### config.mk
export PLATFORM = asap7
export DESIGN_NAME = clk_enable_gen
export DESIGN_NICKNAME = d
export VERILOG_FILES = /design/src/rtl/clk_en_pkg.sv /design/src/rtl/clk_en_channel.sv /design/src/rtl/clk_enable_gen.sv
export SDC_FILE = /design/constraint.sdc
export NUM_CORES = 1
export LEC_CHECK = 0
export ABC_AREA = 1
export BUFFER_PORTS_ARGS = -buffer_cell BUFx2_ASAP7_75t_R
export CAP_MARGIN = 20
export CORE_AREA = 1.5 1.5 30.3 27.6
export CORNER = TC
export CTS_CLUSTER_SIZE = 20
export DETAILED_ROUTE_END_ITERATION = 7
export DIE_AREA = 0 0 31.8 29.1
export GPL_ROUTABILITY_DRIVEN = 0
export GPL_TIMING_DRIVEN = 0
export MAX_ROUTING_LAYER = M5
export PLACE_DENSITY = 0.69
export SYNTH_ARGS = -nofsm -noshare
export SYNTH_HDL_FRONTEND = slang
export SYNTH_SLANG_ARGS = --single-unit
### constraint.sdc
# times in ps, capacitances in fF
create_clock -name clk_in -period 550 [get_ports clk_in]
set_input_delay 165 -clock clk_in [delete_from_list [all_inputs] [get_ports clk_in]]
set_output_delay 165 -clock clk_in [all_outputs]
set_load 2 [all_outputs]
### src/rtl/clk_en_pkg.sv
// Shared constants for the clock-enable generator: default widths, the
// legacy divisors of the serial/PWM/PID consumers and their channel slots.
// Optional feature macro: CLK_EN_PHASE_EN (per-channel phase offset on sync_clr).
package clk_en_pkg;

    localparam int CNT_W_DEF  = 32;
    localparam int NUM_CH_DEF = 3;

    // Divisors of the 100 MHz system clock used by the original consumers.
    localparam logic [31:0] DIV_SERIAL = 32'd652;
    localparam logic [31:0] DIV_PWM    = 32'd4001;
    localparam logic [31:0] DIV_PID    = 32'd8000001;

    // Channel slots of those consumers in the default configuration.
    localparam int CH_SERIAL = 0;
    localparam int CH_PWM    = 1;
    localparam int CH_PID    = 2;

    // Width of a channel index; never narrower than one bit.
    function automatic int ch_idx_w(input int num_ch);
        return (num_ch > 1) ? $clog2(num_ch) : 1;
    endfunction

endpackage

### src/rtl/clk_en_channel.sv
// One enable channel: free-running period counter, active and shadow divisor,
// pending-update flag and the registered single-cycle enable pulse.
// A new divisor only takes over at a period boundary (terminal count), while
// the channel is stopped/stalled, or on sync_clr, so no runt periods occur.
// Optional feature macro: CLK_EN_PHASE_EN adds a phase offset loaded on sync_clr.
module clk_en_channel #(
    parameter int               CNT_W   = 32,
    parameter logic [CNT_W-1:0] RST_DIV = '0
) (
    input  logic             clk_in,
    input  logic             rst_n,
    input  logic             en,
    input  logic             sync_clr,
    input  logic             wr_stb,
    input  logic [CNT_W-1:0] wr_div,
`ifdef CLK_EN_PHASE_EN
    input  logic [CNT_W-1:0] wr_phase,
`endif
    output logic             pending,
    output logic             ce
);

    logic [CNT_W-1:0] cnt_q, cnt_d;
    logic [CNT_W-1:0] active_div_q, active_div_d;
    logic [CNT_W-1:0] shadow_div_q, shadow_div_d;
    logic             pending_q, pending_d;
    logic             ce_q, ce_d;
    logic             div_zero;
    logic             at_term;
`ifdef CLK_EN_PHASE_EN
    logic [CNT_W-1:0] phase_q, phase_d;
    logic [CNT_W-1:0] shadow_phase_q, shadow_phase_d;
`endif

    // Next-state of divisor bookkeeping and the period counter.
    always_comb begin
        cnt_d        = cnt_q;
        active_div_d = active_div_q;
        shadow_div_d = shadow_div_q;
        pending_d    = pending_q;
        ce_d         = 1'b0;
`ifdef CLK_EN_PHASE_EN
        phase_d        = phase_q;
        shadow_phase_d = shadow_phase_q;
`endif

        div_zero = (active_div_q == '0);
        // >= rather than == : a divisor applied while the channel was frozen
        // may land below the held count; this ends that period on the next
        // enabled edge instead of letting the counter wrap.
        at_term  = !div_zero && (cnt_q >= active_div_q - CNT_W'(1));

        if (sync_clr && wr_stb) begin
            // A write coinciding with sync_clr takes effect at once.
            active_div_d = wr_div;
            shadow_div_d = wr_div;
            pending_d    = 1'b0;
`ifdef CLK_EN_PHASE_EN
            phase_d        = wr_phase;
            shadow_phase_d = wr_phase;
`endif
        end else begin
            if (pending_q && (sync_clr || !en || div_zero || at_term)) begin
                active_div_d = shadow_div_q;
                pending_d    = 1'b0;
`ifdef CLK_EN_PHASE_EN
                phase_d      = shadow_phase_q;
`endif
            end
            // Only reachable with pending_q=0, since the port is then ready.
            if (wr_stb) begin
                shadow_div_d = wr_div;
                pending_d    = 1'b1;
`ifdef CLK_EN_PHASE_EN
                shadow_phase_d = wr_phase;
`endif
            end
        end

        if (sync_clr) begin
`ifdef CLK_EN_PHASE_EN
            cnt_d = (phase_d < active_div_d) ? phase_d : '0;
`else
            cnt_d = '0;
`endif
        end else if (!en || div_zero) begin
            cnt_d = cnt_q;
        end else if (at_term) begin
            cnt_d = '0;
            ce_d  = 1'b1;
        end else begin
            cnt_d = cnt_q + CNT_W'(1);
        end
    end

    // State registers; reset restores the default divisor and drops any update.
    always_ff @(posedge clk_in or negedge rst_n) begin
        if (!rst_n) begin
            cnt_q        <= '0;
            active_div_q <= RST_DIV;
            shadow_div_q <= '0;
            pending_q    <= 1'b0;
            ce_q         <= 1'b0;
`ifdef CLK_EN_PHASE_EN
            phase_q        <= '0;
            shadow_phase_q <= '0;
`endif
        end else begin
            cnt_q        <= cnt_d;
            active_div_q <= active_div_d;
            shadow_div_q <= shadow_div_d;
            pending_q    <= pending_d;
            ce_q         <= ce_d;
`ifdef CLK_EN_PHASE_EN
            phase_q        <= phase_d;
            shadow_phase_q <= shadow_phase_d;
`endif
        end
    end

    assign pending = pending_q;
    assign ce      = ce_q;

endmodule

### src/rtl/clk_enable_gen.sv
// Multi-channel clock-enable generator. Each channel emits a one-cycle pulse
// every DIV clk_in cycles; divisors are rewritten through a valid/ready port
// and take effect glitch-free at the next period boundary.
// Optional feature macro: CLK_EN_PHASE_EN (adds wr_phase port).
module clk_enable_gen
    import clk_en_pkg::*;
#(
    parameter int                      NUM_CH   = NUM_CH_DEF,
    parameter int                      CNT_W    = CNT_W_DEF,
    parameter logic [NUM_CH*CNT_W-1:0] DEF_DIVS = {DIV_PID, DIV_PWM, DIV_SERIAL},
    localparam int                     CH_W     = ch_idx_w(NUM_CH)
) (
    input  logic              clk_in,
    input  logic              rst_n,
    input  logic [NUM_CH-1:0] ch_en,
    input  logic              sync_clr,
    input  logic              wr_valid,
    output logic              wr_ready,
    input  logic [CH_W-1:0]   wr_ch,
    input  logic [CNT_W-1:0]  wr_div,
`ifdef CLK_EN_PHASE_EN
    input  logic [CNT_W-1:0]  wr_phase,
`endif
    output logic [NUM_CH-1:0] ce_out
);

    logic [NUM_CH-1:0] pending;
    logic [NUM_CH-1:0] wr_stb;
    logic              wr_fire;

    // Ready mux: a channel with an update still waiting refuses new writes;
    // an index past the last channel is always accepted and dropped.
    always_comb begin
        wr_ready = 1'b1;
        for (int i = 0; i < NUM_CH; i++) begin
            if (wr_ch == CH_W'(i)) begin
                wr_ready = ~pending[i];
            end
        end
    end

    assign wr_fire = wr_valid & wr_ready;

    generate
        for (genvar gi = 0; gi < NUM_CH; gi++) begin : g_ch
            assign wr_stb[gi] = wr_fire && (wr_ch == CH_W'(gi));

            clk_en_channel #(
                .CNT_W   (CNT_W),
                .RST_DIV (DEF_DIVS[gi*CNT_W +: CNT_W])
            ) u_ch (
                .clk_in   (clk_in),
                .rst_n    (rst_n),
                .en       (ch_en[gi]),
                .sync_clr (sync_clr),
                .wr_stb   (wr_stb[gi]),
                .wr_div   (wr_div),
`ifdef CLK_EN_PHASE_EN
                .wr_phase (wr_phase),
`endif
                .pending  (pending[gi]),
                .ce       (ce_out[gi])
            );
        end
    endgenerate

endmodule

### asap7_excerpts/config.mk
# From asap7/config.mk (excerpt)
# The design's config.mk overrides what is set with ?=.
export DONT_USE_CELLS          = *x1p*_ASAP7* *xp*_ASAP7*
export DONT_USE_CELLS          += SDF* ICG*
export MIN_ROUTING_LAYER       ?= M2
export MIN_CLK_ROUTING_LAYER   ?= M4
export MAX_ROUTING_LAYER       ?= M7
### asap7_excerpts/tech.lef
# From asap7/lef/asap7_tech_1x_201209.lef (excerpt)
LAYER M1
  TYPE ROUTING ;
  DIRECTION VERTICAL ;
  PITCH 0.036 ;
  WIDTH 0.018 ;
END M1
LAYER M2
  TYPE ROUTING ;
  DIRECTION HORIZONTAL ;
  WIDTH 0.018 ;
  PITCH 0.045 0.036 ;
END M2
LAYER M3
  TYPE ROUTING ;
  DIRECTION VERTICAL ;
  PITCH 0.036 ;
  WIDTH 0.018 ;
END M3
LAYER M4
  TYPE ROUTING ;
  DIRECTION HORIZONTAL ;
  PITCH 0.048 ;
  WIDTH 0.024 ;
END M4
LAYER M5
  TYPE ROUTING ;
  DIRECTION VERTICAL ;
  PITCH 0.048 ;
  WIDTH 0.024 ;
END M5
LAYER M6
  TYPE ROUTING ;
  DIRECTION HORIZONTAL ;
  PITCH 0.064 ;
  WIDTH 0.032 ;
END M6
LAYER M7
  TYPE ROUTING ;
  DIRECTION VERTICAL ;
  PITCH 0.064 ;
  WIDTH 0.032 ;
  TYPE ROUTING ;
  DIRECTION VERTICAL ;
END M7
# From asap7/lef/asap7sc7p5t_28_R_1x_220121a.lef (excerpt)
SITE asap7sc7p5t
  CLASS CORE ;
  SIZE 0.054 BY 0.270 ;
END asap7sc7p5t
### asap7_excerpts/setRC.tcl
# From asap7/setRC.tcl (excerpt)
# Resistance in kohm and capacitance in fF, per um of wire. Final timing uses extracted values instead.
set_layer_rc -layer M2 -resistance 4.62311E-02 -capacitance 1.84542E-01
set_layer_rc -layer M3 -resistance 3.63251E-02 -capacitance 1.53955E-01
set_layer_rc -layer M4 -resistance 2.03083E-02 -capacitance 1.89434E-01
set_layer_rc -layer M5 -resistance 1.93005E-02 -capacitance 1.71593E-01
set_layer_rc -layer M6 -resistance 1.18619E-02 -capacitance 1.76146E-01
set_layer_rc -layer M7 -resistance 1.25311E-02 -capacitance 1.47030E-01
set_wire_rc -signal -resistance 3.23151E-02 -capacitance 1.73323E-01
set_wire_rc -clock -resistance 5.13971E-02 -capacitance 1.44549E-01
### asap7_excerpts/cells.lib
/* An excerpt, not the whole library; the values are those that the flow read. It holds, for a
   selection of cell families, the type with the most instances after synthesis (run 1). Some cells
   of the worst setup path after layout (run 1) are included. Delay tables are given for some arcs
   of that path, cut to the rows and columns near its slews and loads. Of an arc's conditions, only
   those that set its delay on the path are kept. All files have the units and conditions of the
   first. Everything else is left out. */
/* asap7/lib/NLDM/asap7sc7p5t_AO_RVT_TT_nldm_211120.lib.gz */
library (asap7sc7p5t_AO_RVT_TT_nldm_211120) {
  delay_model : table_lookup;
  capacitive_load_unit (1,ff);
  leakage_power_unit : "1pW";
  time_unit : "1ps";
  voltage_unit : "1V";
  input_threshold_pct_fall : 50;
  input_threshold_pct_rise : 50;
  nom_temperature : 25;
  nom_voltage : 0.7;
  output_threshold_pct_fall : 50;
  output_threshold_pct_rise : 50;
  slew_lower_threshold_pct_fall : 10;
  slew_lower_threshold_pct_rise : 10;
  slew_upper_threshold_pct_fall : 90;
  slew_upper_threshold_pct_rise : 90;
  operating_conditions (PVT_0P7V_25C) {
    process : 1;
    temperature : 25;
    voltage : 0.7;
  }
  lu_table_template (delay_template_7x7_x1) {
    variable_1 : input_net_transition;
    variable_2 : total_output_net_capacitance;
  }
  cell (AO21x1_ASAP7_75t_R) {
    area : 0.08748;
    leakage_power () {
      value : 121.333;
    }
    pin (Y) {
      direction : output;
      function : "(A1 * A2) + (B)";
    }
    pin (A1) {
      direction : input;
      capacitance : 0.556025;
    }
    pin (A2) {
      direction : input;
      capacitance : 0.57002;
    }
    pin (B) {
      direction : input;
      capacitance : 0.570737;
    }
  }
  cell (AO32x1_ASAP7_75t_R) {
    area : 0.11664;
    pin (Y) {
      direction : output;
      function : "(A1 * A2 * A3) + (B1 * B2)";
      timing () {
        related_pin : "A2";
        timing_sense : positive_unate;
        timing_type : combinational;
        when : "(A1 * A3 * B1 * !B2)";
        cell_rise (delay_template_7x7_x1) {
          index_1 ("10, 20, 40");
          index_2 ("0.72, 1.44");
          values ( \
            "23.7815, 27.5423", \
            "26.1772, 29.9335", \
            "30.3309, 34.1626" \
          );
        }
      }
    }
    pin (A1) {
      direction : input;
      capacitance : 0.502399;
    }
    pin (A2) {
      direction : input;
      capacitance : 0.416872;
    }
    pin (A3) {
      direction : input;
      capacitance : 0.465327;
    }
    pin (B1) {
      direction : input;
      capacitance : 0.443051;
    }
    pin (B2) {
      direction : input;
      capacitance : 0.401133;
    }
  }
}
/* asap7/lib/NLDM/asap7sc7p5t_INVBUF_RVT_TT_nldm_220122.lib.gz */
library (asap7sc7p5t_INVBUF_RVT_TT_nldm_211120) {
  lu_table_template (delay_template_7x7_x1) {
    variable_1 : input_net_transition;
    variable_2 : total_output_net_capacitance;
  }
  cell (BUFx2_ASAP7_75t_R) {
    area : 0.0729;
    pin (Y) {
      direction : output;
      function : "A";
      timing () {
        related_pin : "A";
        timing_sense : positive_unate;
        timing_type : combinational;
        cell_rise (delay_template_7x7_x1) {
          index_1 ("10, 20, 40");
          index_2 ("2.88, 5.76, 11.52");
          values ( \
            "22.2233, 28.3809, 39.8884", \
            "25.515, 31.5351, 43.0399", \
            "31.04, 37.1229, 48.6769" \
          );
        }
      }
    }
    pin (A) {
      direction : input;
      capacitance : 0.534279;
    }
  }
  cell (INVx1_ASAP7_75t_R) {
    area : 0.04374;
    leakage_power () {
      value : 51.1588;
    }
    pin (Y) {
      direction : output;
      function : "!A";
    }
    pin (A) {
      direction : input;
      capacitance : 0.619928;
    }
  }
}
/* asap7/lib/NLDM/asap7sc7p5t_OA_RVT_TT_nldm_211120.lib.gz */
library (asap7sc7p5t_OA_RVT_TT_nldm_211120) {
  lu_table_template (delay_template_7x7_x1) {
    variable_1 : input_net_transition;
    variable_2 : total_output_net_capacitance;
  }
  cell (OAI21x1_ASAP7_75t_R) {
    area : 0.11664;
    pin (Y) {
      direction : output;
      function : "(!A1 * !A2) + (!B)";
      timing () {
        related_pin : "A2";
        timing_sense : negative_unate;
        timing_type : combinational;
        cell_fall (delay_template_7x7_x1) {
          index_1 ("10, 20, 40, 80");
          index_2 ("0.72, 1.44, 2.88, 5.76");
          values ( \
            "9.15038, 11.2579, 15.4091, 23.6117", \
            "11.1191, 13.4981, 17.8524, 26.0543", \
            "14.0621, 16.9359, 21.9755, 30.9006", \
            "17.9028, 21.7487, 28.0838, 38.6772" \
          );
        }
      }
    }
    pin (A1) {
      direction : input;
      capacitance : 1.1124;
    }
    pin (A2) {
      direction : input;
      capacitance : 0.952497;
    }
    pin (B) {
      direction : input;
      capacitance : 1.25069;
    }
  }
}
/* asap7/lib/NLDM/asap7sc7p5t_SEQ_RVT_TT_nldm_220123.lib */
library (asap7sc7p5t_SEQ_RVT_TT_nldm_220123) {
  lu_table_template (delay_template_7x7) {
    variable_1 : input_net_transition;
    variable_2 : total_output_net_capacitance;
  }
  cell (DFFASRHQNx1_ASAP7_75t_R) {
    area : 0.37908;
    leakage_power () {
      value : 288.555;
    }
    pin (QN) {
      direction : output;
      function : "IQN";
      timing () {
        related_pin : "CLK";
        timing_sense : non_unate;
        timing_type : rising_edge;
        cell_fall (delay_template_7x7) {
          index_1 ("10, 20, 40");
          index_2 ("2.88, 5.76, 11.52");
          values ( \
            "68.9454, 82.3745, 103.994", \
            "72.3062, 85.7377, 107.359", \
            "77.9739, 91.4094, 113.046" \
          );
        }
      }
    }
    pin (CLK) {
      direction : input;
      capacitance : 0.462899;
    }
    pin (D) {
      direction : input;
      capacitance : 0.561679;
    }
    pin (RESETN) {
      direction : input;
      capacitance : 0.73979;
    }
    pin (SETN) {
      direction : input;
      capacitance : 1.07945;
    }
    ff (IQN,IQNN) {
      clear : "!SETN";
      clocked_on : "CLK";
      next_state : "!D";
      preset : "!RESETN";
    }
  }
}
/* asap7/lib/NLDM/asap7sc7p5t_SIMPLE_RVT_TT_nldm_211120.lib.gz */
library (asap7sc7p5t_SIMPLE_RVT_TT_nldm_211120) {
  lu_table_template (delay_template_7x7_x1) {
    variable_1 : input_net_transition;
    variable_2 : total_output_net_capacitance;
  }
  cell (NAND2x1_ASAP7_75t_R) {
    area : 0.08748;
    leakage_power () {
      value : 91.2355;
    }
    pin (Y) {
      direction : output;
      function : "(!A) + (!B)";
    }
    pin (A) {
      direction : input;
      capacitance : 0.990183;
    }
    pin (B) {
      direction : input;
      capacitance : 0.990331;
    }
  }
  cell (NAND2x2_ASAP7_75t_R) {
    area : 0.1458;
    pin (Y) {
      direction : output;
      function : "(!A) + (!B)";
      timing () {
        related_pin : "A";
        timing_sense : negative_unate;
        timing_type : combinational;
        cell_rise (delay_template_7x7_x1) {
          index_1 ("20, 40, 80");
          index_2 ("2.88, 5.76, 11.52");
          values ( \
            "18.69, 24.5359, 36.0475", \
            "25.2834, 32.0861, 43.7188", \
            "34.6813, 43.8463, 58.3173" \
          );
        }
      }
    }
    pin (A) {
      direction : input;
      capacitance : 1.92205;
    }
    pin (B) {
      direction : input;
      capacitance : 2.03952;
    }
  }
  cell (NOR2x1_ASAP7_75t_R) {
    area : 0.08748;
    leakage_power () {
      value : 82.0628;
    }
    pin (Y) {
      direction : output;
      function : "(!A * !B)";
      timing () {
        related_pin : "A";
        timing_sense : negative_unate;
        timing_type : combinational;
        cell_fall (delay_template_7x7_x1) {
          index_1 ("10, 20, 40");
          index_2 ("1.44, 2.88");
          values ( \
            "12.9493, 17.715", \
            "16.4268, 21.2972", \
            "21.9899, 28.065" \
          );
        }
      }
    }
    pin (A) {
      direction : input;
      capacitance : 1.00136;
    }
    pin (B) {
      direction : input;
      capacitance : 1.01718;
    }
  }
  cell (NOR2x2_ASAP7_75t_R) {
    area : 0.1458;
    pin (Y) {
      direction : output;
      function : "(!A * !B)";
      timing () {
        related_pin : "B";
        timing_sense : negative_unate;
        timing_type : combinational;
        cell_rise (delay_template_7x7_x1) {
          index_1 ("20, 40, 80");
          index_2 ("5.76, 11.52");
          values ( \
            "21.7877, 33.1574", \
            "27.949, 39.6375", \
            "36.6688, 52.0416" \
          );
        }
      }
    }
    pin (A) {
      direction : input;
      capacitance : 1.93079;
    }
    pin (B) {
      direction : input;
      capacitance : 2.05083;
    }
  }
}
# == The excerpt's cells in the synthesized netlist (run 1) ==
# synth_cell_usage
cell_type,n,total_area_um2
NAND2x1,408,35.692
NOR2x1,404,35.342
DFFASRHQNx1,294,111.450
INVx1,282,12.335
AO21x1,217,18.983
OAI21x1,173,20.179
BUFx2,94,6.853
AO32x1,24,2.799
NAND2x2,14,2.041
NOR2x2,9,1.312
other types (25),664,84.768
total,2583,331.753

# == Slew, load and delay along the final worst setup path (run 1) ==
# Loads are pin plus wire capacitance. Wire resistance can move a delay away from a plain table lookup.
# layout_path_start
path_type,flip-flop to flip-flop
launch_clock_arrival_ps,91.4
# layout_arcs
cell_type,arc,edge_in_out,input_wire_delay_ps,input_slew_ps,fanout,output_load_fF,cell_delay_ps
DFFASRHQNx1,CLK to QN,rise to fall,0.0,15.5,3,3.12,71.7
NAND2x1,A to Y,fall to rise,0.5,40.5,1,2.45,30.1
NOR2x2,B to Y,rise to fall,0.3,33.9,5,6.27,25.0
NAND2x2,A to Y,fall to rise,0.7,30.3,5,7.31,31.3
NOR2x2,A to Y,rise to fall,0.8,42.4,3,6.32,29.0
NAND2x2,A to Y,fall to rise,1.6,34.0,2,3.01,23.6
NOR2x2,B to Y,rise to fall,0.2,25.0,4,5.42,20.6
NAND2x2,A to Y,fall to rise,0.8,31.8,5,5.20,27.5
OAI21x1,A2 to Y,rise to fall,0.6,33.7,2,2.30,18.7
AOI21x1,A1 to Y,fall to rise,0.2,26.5,3,3.08,24.5
NOR2x1,A to Y,rise to fall,0.2,35.6,1,2.22,23.9
NAND2x2,B to Y,fall to rise,0.2,25.7,3,4.14,21.1
NOR2x2,B to Y,rise to fall,0.5,27.6,4,4.62,20.1
NAND2x1,B to Y,fall to rise,0.2,23.8,1,1.13,16.2
NOR2x1,B to Y,rise to fall,0.1,20.4,1,2.20,17.5
NOR2x2,B to Y,fall to rise,0.1,21.4,5,5.93,22.3
BUFx6f,A to Y,rise to rise,0.9,32.7,6,4.32,23.7
BUFx2,A to Y,rise to rise,1.3,12.7,10,6.31,29.9
AO32x1,A2 to Y,rise to rise,0.8,32.8,1,0.91,29.8
# layout_path_end
t_arrival_ps,608.0
required_time_ps,622.9
path_slack_ps,14.9

==> run_results.csv, run 1 <==
group,metric,value,unit
power_and_ir_drop,p_leak,271,nW
layout,layout_common_cells,"NAND2x1, NOR2x1, DFFASRHQNx1, TIEHIx1, INVx1",
clock_network,htreeDepth,1,
clock_network,tritoncts,"done",
grt,grt_max_degree,79,
floorplanning,die_area,925,um^2
floorplanning,fp.dieW,31.8,um
setup_path,path_cells,"NAND2x1 > NOR2x2 > NAND2x2 > NOR2x2 > NAND2x2 > NOR2x2 > NAND2x2 > OAI21x1 > AOI21x1 > NOR2x1 > NAND2x2 > NOR2x2 > NAND2x1 > NOR2x1 > NOR2x2 > BUFx6f > BUFx2 > AO32x1",
logic_synthesis,synth_area,332,um^2
power_and_ir_drop,power_switching,0.000933,W
logic_synthesis,ys_warn_count,1,
detailed_routing,vias,23745,
timing,fin_skew,10.1,ps
floorplanning,initial_core_util,0.445,
power_and_ir_drop,seq_power_share,0.327,
layout,fillers,3725,
setup_path,worst_ep_required_time,623,ps
setup_path,startpoint_type,"flip-flop",
setup_path,worstSetupPathType,"flip-flop to flip-flop",
job,cap_violations,0,
layout,final_area,375,um^2
detailed_routing,wire_per_inst,2.24,um
detailed_routing,via_per_inst,7.23,
clock_network,clkTransAtPathRegs,16,ps
layout,synthToLayoutAreaGrowth,13.0,%
power_and_ir_drop,sw_frac_of_total,0.417,
power_and_ir_drop,p_comb_frac,0.450,
grt,overflow,0,
floorplanning,coreArea,746,um^2
floorplanning,rows,96,
logic_synthesis,syn_area_per_cell,0.128,um^2
setup_path,crit_path_max_fanout,10,
timing,hold_violations,0,
setup_path,cp_common_cell,"NOR2x2",
timing,min_period,535,ps
setup_path,arrival,608,ps
logic_synthesis,synth_cells,2583,
setup_path,crit_family,"simple AND/OR/NAND/NOR gates",
grt,use_m2,0.236,
logic_synthesis,synth_async_sr_flop_share,1.00,
setup_path,endpoint_kind,"flip-flop",
timing,fin_crit_sh,0.973,
clock_network,holdBufCountCts,0,
layout,finalNetCount,3075,
grt,grt_pass1_vias,21508,
power_and_ir_drop,p_clk_frac,0.223,
clock_network,cts_num_sinks,294,
detailed_routing,first_iter_violations,475,
clock_network,worstSkewPairLatency,94,ps
timing,setup_viol,0,
timing,layout_setup_ws,14.9,ps
place,place_area,356,um^2
setup_path,critPathBufInv,2,
setup_path,cp_slowest_cell,"DFFASRHQNx1",
worst_hold_path,hp-class,"flip-flop to flip-flop",
power_and_ir_drop,power.density,5970,mW/mm^2
layout,mostFrequentLayoutCell,"NAND2x1",
grt,m4_usage,0.0215,
grt,grt.busiest_layer,"M2",
place,port_buffers,43,
clock_network,clock_path_buffers,3,
power_and_ir_drop,irDropWorstVdd,2.38,mV
logic_synthesis,synth_ff_type,"DFFASRHQNx1",
detailed_routing,first_pass_iters,4,
power_and_ir_drop,power.internal,0.00130,W
clock_network,cts_buffers,19,
logic_synthesis,ys_ff_latch,294,
grt,grtUsageTotal,0.122,
logic_synthesis,synth_cell_types,35,
layout,num_antenna_cells,0,
detailed_routing,postRouteAntennaNets,0,
logic_synthesis,ys_seq_area_frac,0.336,
detailed_routing,route.detailed.drc,0,
clock_network,cts-root-buf,"BUFx8",
place,hpwl,5610,um
timing,relSlewSlack,0.217,
layout,final_core_util,0.502,
grt,use_m3,0.185,
timing,drv_slew,0,
floorplanning,pin_count,45,
timing,max_freq,1870,MHz
grt,grt_pass1_wl,11400,um
run_status,status,"complete, no violations",
floorplanning,die_h,29.1,um
timing,worstMarginPinSlew,251,ps
setup_path,slowest_delay,72,ps
layout,drive_gt1_frac,0.191,
place,dp_slack,-39.3,ps
detailed_routing,wl,7360,um
## power by group through the flow
stage	sequential, W	combinational [W]	clock (W)
6_report	0.000731	0.00101	0.000500
5_1_grt	0.000737	0.00105	0.000523
4_1_cts	0.000734	0.000952	0.000504
3_5_place_dp	0.000752	0.000912	0
3_3_place_gp	0.000754	0.000896	0
2_1_floorplan	0.000735	0.000811	0
## per-stage QoR
step | total power [W] | instances | setup TNS (ps) | hold slack (ps)
finish | 0.00224 | 3286 | 0 | 59.6
global route | 0.00231 | 3286 | -14.0 | 60.4
CTS | 0.00219 | 3223 | 0 | 59.0
detailed placement | 0.00166 | 3163 | -2752 | 59.0
global placement | 0.00165 | 3160 | -56811 | 58.2
floorplan | 0.00155 | 2876 | 0 | 55.8
## kinds of logic after synthesis
family / after synthesis / share of synthesized area
adders and majority gates: 10 / 0.00396
and+or+nand+nor: 1089 / 0.312
DFF: 294 / 0.336
xor gates and xnor gates: 146 / 0.0706
other: 1 / 0.000132
AOI/OAI and AO/OA: 646 / 0.213
buffers and inverters: 397 / 0.0648
## state kept, by name, summed over array words and instances (netlist names)
register	flops
g_ch.u_ch.shadow_div_q	96
g_ch.u_ch.cnt_q	96
g_ch.u_ch.active_div_q	96
g_ch.u_ch.pending	3
g_ch.u_ch.ce	3
## layer usage
metal  up-vias  routed length, um
M1        8930                  -
M2       13372               2820
M3        1351               3570
M4          92                817
M5           0                155
M6           0                  0
M7           -                  0
## timing repair
| item | CTS | global route |
|---|---|---|
| gates cloned | 1 | 2 |
| pin swaps | 8 | 39 |
| endpoints found under the setup margin | 118 | 136 |
| setup buffers | 27 | 61 |
| gates resized for setup | 24 | 36 |
| endpoints found under the hold margin | 0 | 0 |
## path summary, 6_finish.rpt
kind,start,to,slack [ps],cells after the start
min reg2reg,g_ch[2].u_ch.cnt_q[7],g_ch[2].u_ch.cnt_q[7],60,1
max in group asynchronous,rst_n,g_ch[1].u_ch.active_div_q[0],212,3
max reg2reg,g_ch[1].u_ch.active_div_q[2],g_ch[1].u_ch.cnt_q[10],15,18
max,g_ch[1].u_ch.active_div_q[2],g_ch[1].u_ch.cnt_q[10],15,18
min,g_ch[2].u_ch.cnt_q[7],g_ch[2].u_ch.cnt_q[7],60,1
min in group asynchronous,rst_n,g_ch[2].u_ch.cnt_q[12],76,1
## area by class of cell
type / count / area (um^2) / share of cell area
Sequential cell: 294 / 111 / 0.297
Tie cell: 294 / 12.9 / 0.0343
Buffer: 115 / 9.72 / 0.0259
Inverter: 282 / 12.4 / 0.0330
Timing Repair Buffer: 137 / 12.7 / 0.0340
Clock inverter: 3 / 0.306 / 0.000817
Tap cell: 241 / 7.03 / 0.0188
Clock buffer: 29 / 6.95 / 0.0186
Multi-Input combinational cell: 1891 / 201 / 0.537
## Yosys cell counts (2+ instances only)
master       number  area, um^2
AND4x1            7       0.714
OA21x2           15        1.53
MAJx2            10        1.31
OR4x1             9       0.919
BUFx6f            5       0.729
OR2x2            14        1.22
NAND2x2          14        2.04
DFFASRHQNx1     294         111
INVx1           282        12.3
BUFx3            10       0.875
OR3x1            17        1.49
NAND3x2           2       0.583
AO32x1           24        2.80
BUFx4f            4       0.467
OAI21x1         173        20.2
BUFx2            94        6.85
NOR2x1          404        35.3
AND3x1           70        6.12
NAND3x1          41        6.58
NOR2x2            9        1.31
XNOR2x2           7        1.12
OAI22x1          54        7.87
BUFx5             2       0.233
AND2x2           49        4.29
NOR3x1           45        7.22
AO21x1          217        19.0
NAND2x1         408        35.7
AOI21x1         157        18.3
AO22x1            2       0.262
XOR2x2          139        22.3
Note: power is estimated with default switching activity, not from simulation.
==> run 2, diff against run 1 <==
- CELL_PAD_IN_SITES_DETAIL_PLACEMENT: unset -> 1
- CELL_PAD_IN_SITES_GLOBAL_PLACEMENT: unset -> 2
- CORE_AREA: 1.5 1.5 30.3 27.6 -> 1.5 1.5 30.9 28.2
- DIE_AREA: 0 0 31.8 29.1 -> 0 0 32.4 29.7
- PLACE_DENSITY: 0.69 -> 0.89
==> run 2 against run 1 <==
Total power up 1.9%. Clock power up 4%. Largest power group unchanged. Setup slack got worse by 3.6 ps. Sequential share of layout area decreased by 0.24 points.
==> run_results.csv, run 2 (synthesized netlist as in run 1, its figures left out) <==
group,metric,value,unit
clock_network,clkTransAtPathRegs,16,ps
clock_network,cts_num_sinks,294,
timing,drv_slew,0,
layout,largestRegisters,"g_ch.u_ch.active_div_q: 96 flops, g_ch.u_ch.cnt_q: 96 flops, g_ch.u_ch.shadow_div_q: 96 flops",
detailed_routing,via_per_inst,7.24,
timing,relSlewSlack,0.186,
grt,overflow,0,
worst_hold_path,hp-start,"g_ch[2].u_ch.cnt_q[7]",
power_and_ir_drop,seq_power_share,0.320,
run_status,status,"complete, no violations",
timing,max_freq,1860,MHz
power_and_ir_drop,sw_frac_of_total,0.421,
detailed_routing,wl,8040,um
job,cap_violations,0,
power_and_ir_drop,irDropWorstVdd,2.60,mV
clock_network,cts-root-buf,"BUFx8",
floorplanning,die_area,962,um^2
power_and_ir_drop,power.internal,0.00132,W
floorplanning,fp.dieW,32.4,um
setup_path,cp_common_cell,"NAND2x1",
power_and_ir_drop,p_comb_frac,0.452,
grt,grt_pass1_vias,22483,
power_and_ir_drop,p_clk_frac,0.227,
layout,final_core_util,0.486,
detailed_routing,first_iter_violations,496,
grt,grt_max_degree,81,
timing,fin_skew,12.6,ps
detailed_routing,wire_per_inst,2.43,um
clock_network,clock_path_buffers,3,
clock_network,worstSkewPairLatency,96,ps
timing,setup_viol,0,
layout,synthToLayoutAreaGrowth,13.9,%
layout,num_antenna_cells,0,
worst_hold_path,whs_path_depth,1,
worst_hold_path,hp-class,"flip-flop to flip-flop",
floorplanning,rows,98,
power_and_ir_drop,power.density,6040,mW/mm^2
clock_network,cts_buffers,20,
detailed_routing,wl_m3,3990,um
setup_path,worst_ep_required_time,619,ps
setup_path,path_cells,"NAND2x2 > BUFx3 > NOR2x1 > NAND2x1 > NOR2x1 > NAND2x1 > NOR2x1 > BUFx3 > AOI21x1 > OAI21x1 > NAND2x1 > NOR2x1 > NAND3x1 > NAND2x1 > AOI21x1 > NAND3x2 > AOI21x1 > BUFx3 > BUFx6f > NAND2x2 > NAND2x1",
power_and_ir_drop,power_switching,0.000960,W
setup_path,timing.rr.start,"g_ch[2].u_ch.active_div_q[13]",
timing,worstMarginPinSlew,261,ps
place,port_buffers,43,
setup_path,slowest_delay,78,ps
timing,min_period,539,ps
grt,grt_pass1_wl,12200,um
detailed_routing,route.detailed.drc,0,
detailed_routing,first_pass_iters,4,
layout,mostFrequentLayoutCell,"NAND2x1",
layout,layout_common_cells,"NAND2x1, NOR2x1, DFFASRHQNx1, TIEHIx1, INVx1",
setup_path,cp_slowest_cell,"DFFASRHQNx1",
detailed_routing,vias,23959,
floorplanning,die_h,29.7,um
timing,hold_violations,0,
floorplanning,pin_count,45,
setup_path,crit_family,"simple AND/OR/NAND/NOR gates",
detailed_routing,top_layer,"M5",
grt,grtUsageTotal,0.127,
detailed_routing,m4_length,691,um
floorplanning,coreArea,777,um^2
setup_path,arrival,608,ps
place,hpwl,6140,um
power_and_ir_drop,p_leak,275,nW
layout,finalNetCount,3094,
setup_path,startpoint_type,"flip-flop",
floorplanning,initial_core_util,0.427,
setup_path,path_depth,21,
clock_network,tritoncts,"done",
detailed_routing,postRouteAntennaNets,0,
timing,fin_crit_sh,0.979,
setup_path,critPathBufInv,4,
detailed_routing,wl_m2,3250,um
setup_path,worstSetupPathType,"flip-flop to flip-flop",
timing,setup_tns,0,ps
clock_network,htreeDepth,1,
setup_path,reg2reg_depth,21,
setup_path,crit_path_max_fanout,5,
timing,rsz0062_at_grt,"yes",
setup_path,endpoint_kind,"flip-flop",
layout,drive_gt1_frac,0.199,
setup_path,crit_path_start,"g_ch[2].u_ch.active_div_q[13]",
run 2: stage by stage:
step	hold WS, ps	worst slack [ps]	instance area (um^2)	power [W]	std cells
4_1_cts	60.4	0.0749	371	0.00224	3252
6_report	60.4	11.3	378	0.00228	3311
2_1_floorplan	55.8	30.2	345	0.00155	2876
3_5_place_dp	60.5	-44.0	356	0.00167	3168
5_1_grt	62.9	-6.99	378	0.00236	3311
3_3_place_gp	58.2	-450	355	0.00165	3165
run 2: area by class of cell:
class	count	area (um^2)
clock inverter	7	1.17
buffer	112	9.61
timing repair buffer	158	14.6
inverter	282	12.4
sequential	294	111
fill	5271	399
tap	246	7.17
tie	294	12.9
multi-input combinational	1891	202
clock buffer	27	6.85
run 2: per-layer routing:
| metal | track usage | vias to the layer above |
|---|---|---|
| M4 | 0.0163 | 59 |
| M1 | - | 8970 |
| M6 | - | 0 |
| M3 | 0.199 | 1026 |
| M7 | - | - |
| M2 | 0.249 | 13904 |
| M5 | 0.0106 | 0 |
run 2: power groups by stage:
stage | Sequential [W] | Combinational (W) | Clock, W
after global placement | 0.000754 | 0.000899 | 0
after CTS | 0.000732 | 0.000983 | 0.000524
final | 0.000731 | 0.00103 | 0.000518
after detailed placement | 0.000753 | 0.000918 | 0
after global routing | 0.000737 | 0.00108 | 0.000542
after floorplan | 0.000735 | 0.000811 | 0
run 2: worst paths after layout:
check | to | slack [ps]
max | g_ch[2].u_ch.active_div_q[29] | 11
min | g_ch[2].u_ch.cnt_q[7] | 60
max reg2reg | g_ch[2].u_ch.active_div_q[29] | 11
min reg2reg | g_ch[2].u_ch.cnt_q[7] | 60
max in group asynchronous | g_ch[2].u_ch.active_div_q[12] | 279
min in group asynchronous | g_ch[2].u_ch.cnt_q[30] | 79
run 2: timing repair:
| item | 4_1_cts | 5_1_grt |
|---|---|---|
| hold buffers | 0 | 0 |
| setup buffers | 49 | 57 |
| resized for setup | 34 | 36 |
| endpoints found under the setup margin | 169 | 142 |
| endpoints found under the hold margin | 0 | 0 |
| pin swaps | 21 | 43 |
| cloned | 1 | 5 |
==> run 3, diff against run 2 <==
- ABC_AREA: 1 -> unset
- CORE_AREA: 1.5 1.5 30.9 28.2 -> 1.5 1.5 29.1 26.6
- DIE_AREA: 0 0 32.4 29.7 -> 0 0 30.6 28.1
==> run 3 against run 2 <==
Cell count fell by 12%. Wire length rose by 0.76%. Largest power group is now registers. Sequential power barely moved. Synthesized cell count fell by 16%. Critical path type unchanged. Critical endpoint is now g_ch[0].u_ch.cnt_q[30].
==> run_results.csv, run 3 <==
group,metric,value,unit
run_status,status,"complete, no violations",
setup_path,endpoint_kind,"flip-flop",
logic_synthesis,synth_area,298,um^2
timing,fin_skew,9.17,ps
power_and_ir_drop,power.density,5550,mW/mm^2
power_and_ir_drop,p_comb_frac,0.369,
detailed_routing,wl_m2,3100,um
setup_path,worstSetupPathType,"flip-flop to flip-flop",
power_and_ir_drop,p_leak,253,nW
logic_synthesis,synth_ff_type,"DFFASRHQNx1",
place,port_buffers,44,
detailed_routing,m4_length,610,um
layout,finalNetCount,2703,
timing,fin_crit_sh,0.991,
layout,fillers,4581,
floorplanning,die_h,28.1,um
clock_network,cts-root-buf,"BUFx8",
detailed_routing,postRouteAntennaNets,0,
logic_synthesis,syn_area_per_cell,0.137,um^2
setup_path,r2r_end,"g_ch[0].u_ch.cnt_q[30]",
place,hpwl,5890,um
detailed_routing,route.detailed.drc,0,
setup_path,arrival,612,ps
layout,num_antenna_cells,0,
worst_hold_path,hp-start,"g_ch[0].u_ch.shadow_div_q[25]",
timing,rsz0062_at_grt,"yes",
setup_path,crit_path_max_fanout,7,
timing,drv_slew,0,
timing,relSlewSlack,0.495,
logic_synthesis,synthTopCellsByCount,"DFFASRHQNx1, AO21x1, NOR2x1",
logic_synthesis,synth_most_common_cell,"DFFASRHQNx1",
floorplanning,coreArea,684,um^2
grt,grt_pass1_wl,12100,um
grt,grtUsageTotal,0.141,
layout,final_core_util,0.504,
logic_synthesis,ys_top_cells_by_area,"DFFASRHQNx1, AO21x1, NOR2x1",
layout,regArea,111,um^2
layout,largestRegisters,"g_ch.u_ch.active_div_q: 96 flops, g_ch.u_ch.cnt_q: 96 flops, g_ch.u_ch.shadow_div_q: 96 flops",
floorplanning,rows,92,
logic_synthesis,ys_warn_count,1,
logic_synthesis,ys_seq_area_frac,0.373,
layout,layout_common_cells,"DFFASRHQNx1, TIEHIx1, AO21x1, NOR2x1, INVx1",
floorplanning,pin_count,45,
setup_path,endpoint,"g_ch[0].u_ch.cnt_q[30]",
detailed_routing,vias,23636,
layout,drive_gt1_frac,0.270,
power_and_ir_drop,sw_frac_of_total,0.358,
clock_network,cts_num_sinks,294,
detailed_routing,via_per_inst,8.15,
clock_network,clock_path_buffers,3,
detailed_routing,first_iter_violations,499,
detailed_routing,first_pass_iters,4,
logic_synthesis,synth_async_sr_flop_share,1.00,
timing,worstMarginPinSlew,162,ps
timing,max_freq,1830,MHz
clock_network,tritoncts,"done",
worst_hold_path,hp-class,"flip-flop to flip-flop",
setup_path,timing.rr.start,"g_ch[0].u_ch.cnt_q[8]",
power_and_ir_drop,p_clk_frac,0.250,
timing,hold_violations,0,
logic_synthesis,synth_cells,2176,
clock_network,htreeDepth,1,
logic_synthesis,synth_cell_types,39,
setup_path,r2r_slack,5,ps
clock_network,worstSkewPairLatency,91,ps
setup_path,crit_path_start,"g_ch[0].u_ch.cnt_q[8]",
clock_network,holdBufCountCts,0,
detailed_routing,wl,8100,um
power_and_ir_drop,seq_power_share,0.381,
clock_network,clkTransAtPathRegs,17,ps
setup_path,worst_ep_required_time,617,ps
layout,multi_input_area,169,um^2
logic_synthesis,synth_top_area_frac,0.373,
detailed_routing,wire_per_inst,2.79,um
grt,grt_pass1_vias,21542,
detailed_routing,wl_m3,4240,um
setup_path,reg2reg_depth,12,
timing,min_period,545,ps
grt,overflow,0,
power_and_ir_drop,irDropWorstVdd,2.34,mV
layout,synthToLayoutAreaGrowth,15.5,%
setup_path,startpoint_type,"flip-flop",
clock_network,cts_buffers,19,
timing,setup_viol,0,
logic_synthesis,netlist.top_cell.by_area,"DFFASRHQNx1",
floorplanning,die_area,860,um^2
power_and_ir_drop,power.internal,0.00123,W
grt,grt_max_degree,89,
power_and_ir_drop,fin_total_pwr,0.00191,W
logic_synthesis,ys_ff_latch,294,
power_and_ir_drop,power_switching,0.000686,W
floorplanning,initial_core_util,0.436,
job,cap_violations,0,
floorplanning,fp.dieW,30.6,um
==> run 3: changes by cell type after synthesis, moves of 103 or more <==
cell	delta
AND4x1	+103
XOR2x2	-120
NOR2x1	-192
AOI21x1	-129
OAI21x1	-144
OR3x1	+113
NAND2x1	-332
==> run 3: critical path: stages (launching register included) <==
cell         delay [ps]
DFFASRHQNx1          56
BUFx2                34
OR4x1                40
OR4x1                56
OR3x1                46
OR4x1                52
OR4x1                54
OR2x2                34
OR5x1                61
NOR2x1               24
AND2x2               25
OA21x2               20
AO21x1               15
==> run 3: layer usage <==
metal / global-route usage / part of all wire
M2: 0.261 / 0.38
M3: 0.234 / 0.52
M4: 0.0135 / 0.075
M5: 0.0139 / 0.018
M6: - / 0
M7: - / 0
==> run 3: power groups by stage <==
stage | Combinational [W] | Sequential, W | Clock [W]
finish | 0.000706 | 0.000729 | 0.000479
global route | 0.000736 | 0.000735 | 0.000500
CTS | 0.000648 | 0.000731 | 0.000483
detailed placement | 0.000588 | 0.000763 | 0
global placement | 0.000573 | 0.000765 | 0
floorplan | 0.000501 | 0.000735 | 0
==> run 3: cell families (layout without fill, tap and decap cells) <==
kind of cell,after synthesis,after routing,synth area share
other,1,294,0.000147
and+or+nand+nor,809,810,0.254
AOI/OAI and AO/OA,601,601,0.244
xor gates and xnor gates,109,109,0.0586
DFF,294,294,0.373
adders and majority gates,8,8,0.00352
buffers and inverters,354,553,0.0667
==> run 3: area by class of cell <==
cell class                 count  share of cell area
multi-input combinational   1528               0.490
clock inverter                 3            0.000719
clock buffer                  25              0.0188
tie                          294              0.0373
sequential                   294               0.323
tap                          231              0.0195
buffer                       148              0.0379
timing repair buffer         172              0.0465
inverter                     205              0.0260
==> run 3: metrics by stage <==
stage / std cells / setup slack (ps) / setup TNS [ps] / cell area, um^2 / hold WS (ps)
global route: 2900 / -3.68 / -35.8 / 345 / 59.8
finish: 2900 / 4.89 / 0 / 345 / 57.9
floorplan: 2469 / 1.42 / 0 / 311 / 62.6
global placement: 2744 / -440 / -65850 / 321 / 65.3
CTS: 2826 / 0.324 / 0 / 336 / 57.5
detailed placement: 2747 / -66.6 / -8313 / 323 / 64.8
==> run 3: worst min-delay path by stage <==
stage	end	cells after the start
floorplan	g_ch[0].u_ch.active_div_q[13]	1
global placement	g_ch[0].u_ch.active_div_q[13]	1
detailed placement	g_ch[0].u_ch.active_div_q[13]	1
CTS	g_ch[0].u_ch.active_div_q[25]	1
global route	g_ch[0].u_ch.active_div_q[25]	1
finish	g_ch[0].u_ch.active_div_q[25]	1
==> run 3: repair_timing <==
action / in CTS / in global routing
setup endpoints to repair: 190 / 173
gates cloned: 2 / 4
pin swaps: 11 / 25
setup buffers: 50 / 70
gates resized for setup: 60 / 67
